[config.mk]
export PLATFORM = asap7
export DESIGN_NAME = dict_ring_mlane
export DESIGN_NICKNAME = d
export VERILOG_FILES = /design/src/rtl/dict_ring_mlane.sv
export SDC_FILE = /design/constraint.sdc
export NUM_CORES = 2
export LEC_CHECK = 0
export BUFFER_PORTS_ARGS = -buffer_cell BUFx4_ASAP7_75t_R
export CAP_MARGIN = 10
export CORE_MARGIN = 1
export CORE_UTILIZATION = 45
export CORNER = WC
export CTS_CLUSTER_DIAMETER = 15
export DETAILED_ROUTE_END_ITERATION = 16
export PLACE_DENSITY_LB_ADDON = 0.08
export SLEW_MARGIN = 20
export SYNTH_ARGS = -nofsm -noshare
export SYNTH_HDL_FRONTEND = slang
export SYNTH_SLANG_ARGS = --single-unit
[constraint.sdc]
# times in ps, capacitances in fF
create_clock -name i_clk -period 920 [get_ports i_clk]
set_clock_uncertainty 5 [all_clocks]
set_input_delay 92 -clock i_clk [delete_from_list [all_inputs] [get_ports i_clk]]
set_output_delay 92 -clock i_clk [all_outputs]
set_load 1 [all_outputs]
[src/rtl/dict_ring_mlane.sv]
// Multi-lane write dictionary: one shared ring of ENTRIES words, newest-first view.
// Asserted lanes are compacted into consecutive slots each cycle; oldest words are overwritten on wrap.
module dict_ring_mlane #(
  parameter int DATA_WIDTH = 32,
  parameter int LANES      = 2,
  parameter int ENTRIES    = 16
) (
  input  logic                          i_clk,
  input  logic                          i_reset,
  input  logic                          i_flush,
  input  logic [LANES-1:0]              i_wr,
  input  logic [LANES*DATA_WIDTH-1:0]   i_w_data,
  output logic [ENTRIES*DATA_WIDTH-1:0] o_data,
  output logic [ENTRIES-1:0]            o_valid,
  output logic [$clog2(ENTRIES):0]      o_count,
  output logic                          o_full,
  output logic [$clog2(ENTRIES)-1:0]    o_wr_ptr
);

  localparam int AW = $clog2(ENTRIES);
  localparam int CW = AW + 1;
  localparam logic [CW:0]   ENT_WIDE = (CW+1)'(ENTRIES);
  localparam logic [CW-1:0] ENT_CNT  = CW'(ENTRIES);

  logic [DATA_WIDTH-1:0] mem_q [ENTRIES];
  logic [DATA_WIDTH-1:0] mem_d [ENTRIES];
  logic [AW-1:0]         wr_ptr_q, wr_ptr_d;
  logic [CW-1:0]         count_q, count_d;

  logic [CW-1:0]         pop;
  logic [CW:0]           sum;
  logic [AW-1:0]         wr_slot;
  logic [AW-1:0]         rd_slot;

  // Each asserted lane lands at the pointer plus the number of lower lanes also asserted.
  always_comb begin
    mem_d    = mem_q;
    pop      = '0;
    wr_slot  = '0;
    for (int k = 0; k < LANES; k++) begin
      if (i_wr[k]) begin
        wr_slot        = wr_ptr_q + pop[AW-1:0];
        mem_d[wr_slot] = i_w_data[k*DATA_WIDTH +: DATA_WIDTH];
        pop            = pop + CW'(1);
      end
    end

    sum      = {1'b0, count_q} + {1'b0, pop};
    count_d  = (sum > ENT_WIDE) ? ENT_CNT : sum[CW-1:0];
    wr_ptr_d = wr_ptr_q + pop[AW-1:0];

    if (i_flush) begin
      for (int i = 0; i < ENTRIES; i++) begin
        mem_d[i] = '0;
      end
      count_d  = '0;
      wr_ptr_d = '0;
    end
  end

  always_ff @(posedge i_clk) begin
    if (i_reset) begin
      for (int i = 0; i < ENTRIES; i++) begin
        mem_q[i] <= '0;
      end
      wr_ptr_q <= '0;
      count_q  <= '0;
    end else begin
      for (int i = 0; i < ENTRIES; i++) begin
        mem_q[i] <= mem_d[i];
      end
      wr_ptr_q <= wr_ptr_d;
      count_q  <= count_d;
    end
  end

  // Logical word j sits one slot behind the pointer per step of age; unwritten words read as zero.
  always_comb begin
    o_data  = '0;
    o_valid = '0;
    rd_slot = '0;
    for (int j = 0; j < ENTRIES; j++) begin
      rd_slot    = wr_ptr_q - AW'(j + 1);
      o_valid[j] = (CW'(j) < count_q);
      if (o_valid[j]) begin
        o_data[j*DATA_WIDTH +: DATA_WIDTH] = mem_q[rd_slot];
      end
    end
  end

  assign o_count  = count_q;
  assign o_full   = (count_q == ENT_CNT);
  assign o_wr_ptr = wr_ptr_q;

endmodule

After elaboration in Yosys (flattened, before gate mapping)
Index checks and enable logic that the tools add are counted.
W data, S select, Z words.
Storage, ports and cells
  bits in registers: 521
  input bits: 69
  output and inout port bits: 538
  word-level logic and storage cells: 171
Operators by class
  reduce and logical (&&, ||, !) cells: 4
  add/sub/neg operators: 19
  bitwise gates (word level): 17
  equality and inequality tests: 1
  multiplexer cells: 75
  order comparisons: 36
Operators by type and width (count)
  $bmux W32 S4: 16
  $mux W32: 50
  $bwmux W512: 2
  $mux W512: 2
  $demux W32 S4: 2
  $ge A5 B5 Y1 const B: 17
  $not A4 Y5: 17
  $lt A4 B5 Y1 const A: 8
  $sub A4 B4 Y4 const B: 8
  $lt A3 B5 Y1 const A: 4
  $sub A4 B3 Y4 const B: 4
  $lt A1 B5 Y1 const A: 2
  $lt A2 B5 Y1 const A: 2
  $lt A5 B1 Y1 const B: 2
  $mux W5: 2
  $add A4 B4 Y4: 2
  $sub A4 B2 Y4 const B: 2
  $add A5 B5 Y6: 1
  $gt A6 B5 Y1 const B: 1
  $add A5 B1 Y5 const B: 1
  $eq A5 B5 Y1 const B: 1
  $sub A4 B1 Y4 const B: 1
  $reduce_or A3 Y1: 1
  $logic_and A1 B1 Y1: 2
  other kinds (2): 2

Depth between registers and ports, before layout
  word-level depth: 9
  gate-level depth with buffers: 11
  mapped depth without buffers: 5

Worst setup path after synthesis
No wires, ideal clock.
  path kind: flip-flop to output port
  start: reg wr_ptr_q[1] (netlist: o_wr_ptr[1])
  end: out o_data[502]
  setup slack: 369.6 ps
  path buffers: 3
  stages on the path, launching flop included: 9
  arrival time: 453.4 ps
  data required time: 823.0 ps
  cells stage by stage: DFFHQNx1 INVx1 BUFx3 BUFx2 BUFx2 AOI211x1 OR3x1 AND3x1 OA21x2
Between the ends
  longest elaborated chain between the ends: 5
RTL lines
  start, declared: RTL line 27  | logic [AW-1:0] wr_ptr_q, wr_ptr_d;
  start signal, assigned: RTL line 72  | wr_ptr_q <= wr_ptr_d;
  $not A4 Y5 (implied by the code): RTL line 86  | o_data[j*DATA_WIDTH +: DATA_WIDTH] = mem_q[rd_slot];
  $bmux W32 S4: RTL line 86
  $mux W32 (implied by the code) (2 in series): RTL line 86
  $mux W32: RTL line 85  | if (o_valid[j]) begin
  end, declared: RTL line 13  | output logic [ENTRIES*DATA_WIDTH-1:0] o_data,
Every way passes these cells. The select of a mux whose other input is x is not followed.

Worst setup path after layout
  start: reg wr_ptr_q[2] (netlist: o_wr_ptr[2])
  end: out o_data[417]
Between the ends
  longest elaborated chain between the ends: 6
RTL lines
  $sub A4 B4 Y4: RTL line 83  | rd_slot = wr_ptr_q - AW'(j + 1);
  $not A4 Y5 (implied by the code): RTL line 86
  $bmux W32 S4: RTL line 86
  $mux W32 (implied by the code) (2 in series): RTL line 86
  $mux W32: RTL line 85
Every way passes these cells. The select of a mux whose other input is x is not followed.

==> results.cfg <==
[sta]
worst_slew_pin_slew_ps = 297.3
setup_viol_count_final = 0
finalMaxSlewViolations = 0
hold_viol_final = 0
rsz0062_at_grt = false
slew_headroom = 0.07097
finalCritPeriodShare = 0.9982
max_freq_ghz = 1.089
fin_tns_setup_ps = 0
fin_crit_ps = 918.3

[floorplan]
die_h_um = 48.29
rows = 171
die_area_um2 = 2332
chipWidth_um = 48.29
core_area_um2 = 2134
io_pins = 607
start_util = 0.4517

[global_route]
grt_start_max_net_pins = 114
grt_overflow = 0
grt_pass1_vias = 77130
track_usage = 0.2052
grt_pass1_wl_mm = 56.06

[worst_setup_path]
critPathRequiredTime_ps = 823
worst-setup-path-type = reg2out
worst_setup_path_start_kind = register
crit_arrival_ps = 821
end_kind = output pin
critical_path.max_fanout = 34

[outcome]
status = complete, no violations

[placement]
place_area_um2 = 949.5
port_buffers = 606
gp_congestion = 0.6368
dp_hpwl_mm = 28.20

[synth]
yosysWarnings = 1
synth_fp_nets = 9083
synth.most_common_cell = BUFx2
syn-cell-area_um2 = 964.1
netlist_instances = 9012
synth_top_area_share = 0.1576
yosysSeqAreaShare = 0.1576
ys.flop_type = DFFHQNx1
synth_top_cell_by_area = DFFHQNx1
synth_area_leaders = DFFHQNx1 (16%), OA211x2 (11%), OA21x2 (9.9%), BUFx2 (9.6%), AND3x1 (9.4%)
ys_async_sr_fraction = 0
synthDistinctLibCells = 37
ys_ff_latch = 521
synthTopCellsByCount = BUFx2 (1272), AND3x1 (1037), OA21x2 (931)
syn_area_per_cell_um2 = 0.1070

[route]
drtAntennaViolNets = 0
routed_wl_mm = 42.39
via_count = 94920
drt_iter0_drc = 2515
drc_errors = 0
routed_via_density = 10.67
wl_per_cell_um = 4.765
first_pass_iters = 6

[clock_network]
root_buffer = BUFx16f
cts_tree = done
h-tree-depth = 2
cts_buffers = 35
insertion_delay_ps = 120
clockBufferDepth = 3
clock_sinks = 521
clk_pin_slew_ps = 22

[layout]
diodes = 0
syn_to_final_growth_pct = 1.405
drive_gt1_frac = 0.4169
final_area_um2 = 977.6
final_util = 0.4581
nets = 8515

[power]
power_density_nw_per_um2 = 1665
ir_worst_vdd_uv = 1326
leakage_nw = 16680

[hold_path]
hold_path_class = in2reg

[run]
maxCapViolCount = 0
==> registers in the layout (all words and copies together) (netlist names) <==
name and cells:
o_wr_ptr 4, o_count 5, mem_q 512
==> per-layer routing <==
| metal | share of wire | wire, um | GRT usage |
|---|---|---|---|
| M2 | 0.33 | 13910 | 0.4464 |
| M3 | 0.46 | 19480 | 0.4025 |
| M4 | 0.16 | 6781 | 0.09139 |
| M5 | 0.051 | 2154 | 0.06293 |
| M6 | 0.00038 | 16 | 0 |
| M7 | 0.0010 | 44 | 0.001870 |
==> path summary, 6_finish.rpt <==
| check | from | endpoint | slack (ps) | cells past startpoint |
|---|---|---|---|---|
| worst max-delay path | o_wr_ptr[2] | o_data[417] | 2 | 6 |
| worst min-delay path | i_w_data[42] | mem_q[106] | 35 | 3 |
| worst max register to register | o_wr_ptr[0] | mem_q[370] | 119 | 8 |
| worst min register to register | mem_q[490] | mem_q[490] | 120 | 2 |
==> power by group <==
group          internal [mW]  switching [mW]
registers              0.537         0.00979
clock network          0.371           0.223
logic                  0.200           0.271
==> placed cells by master (no fill, tap or decap), drive strengths merged, types with 164 or more instances in the layout <==
cell type     n
AND3       1038
BUF         959
OA21        931
OA211       895
OR3         618
NAND2       599
AO21        551
DFFHQN      521
AOI211      391
AND2        368
OR2         320
INV         312
AND4        298
AO22        256
AOI21       169
NOR2        164
==> layout make-up <==
class	instances	area (um2)
Fill cell	11590	1157
Multi-Input combinational cell	6674	681.4
Sequential cell	521	152.0
Timing Repair Buffer	908	97.69
Clock buffer	51	19.01
Inverter	304	13.63
Tap cell	428	12.48
Clock inverter	10	1.400
==> repair_timing <==
action,CTS,global route
pin swaps,1,1
cloned,1,0
endpoints found under the setup margin,51,22
hold buffers,0,0
setup buffers,0,0
resized for setup,2,5
==> critical path: stages, from the launching register on <==
cell and delay (ps):
DFFHQNx3 187, NOR2x2 95, XNOR2x2 154, BUFx3 111
OA21x2 53, OA21x2 38, BUFx4 40
==> kinds of logic (layout without fill, tap and decap cells) <==
kind of cell	after synthesis	count (layout)	synth area share
XOR/XNOR	20	20	0.003342
AO/OA/AOI/OAI	3198	3199	0.3837
flip-flops	521	521	0.1576
buffers and inverters	1818	1273	0.1359
adder cells (fa/ha/maj)	3	3	0.0005596
AND/OR/NAND/NOR	3452	3452	0.3189
==> metrics by stage <==
step	total power [mW]	instances	hold WS [ps]	setup WS (ps)
floorplan	0.9655	9012	108.8	369.6
global placement	1.029	8803	116.9	120.4
detailed placement	1.033	8809	119.5	105.2
CTS	1.605	8871	19.70	6.622
global route	1.650	8896	30.34	0.4318
finish	1.628	8896	34.95	1.670
No activity file was read; power rests on OpenSTA's default activity.
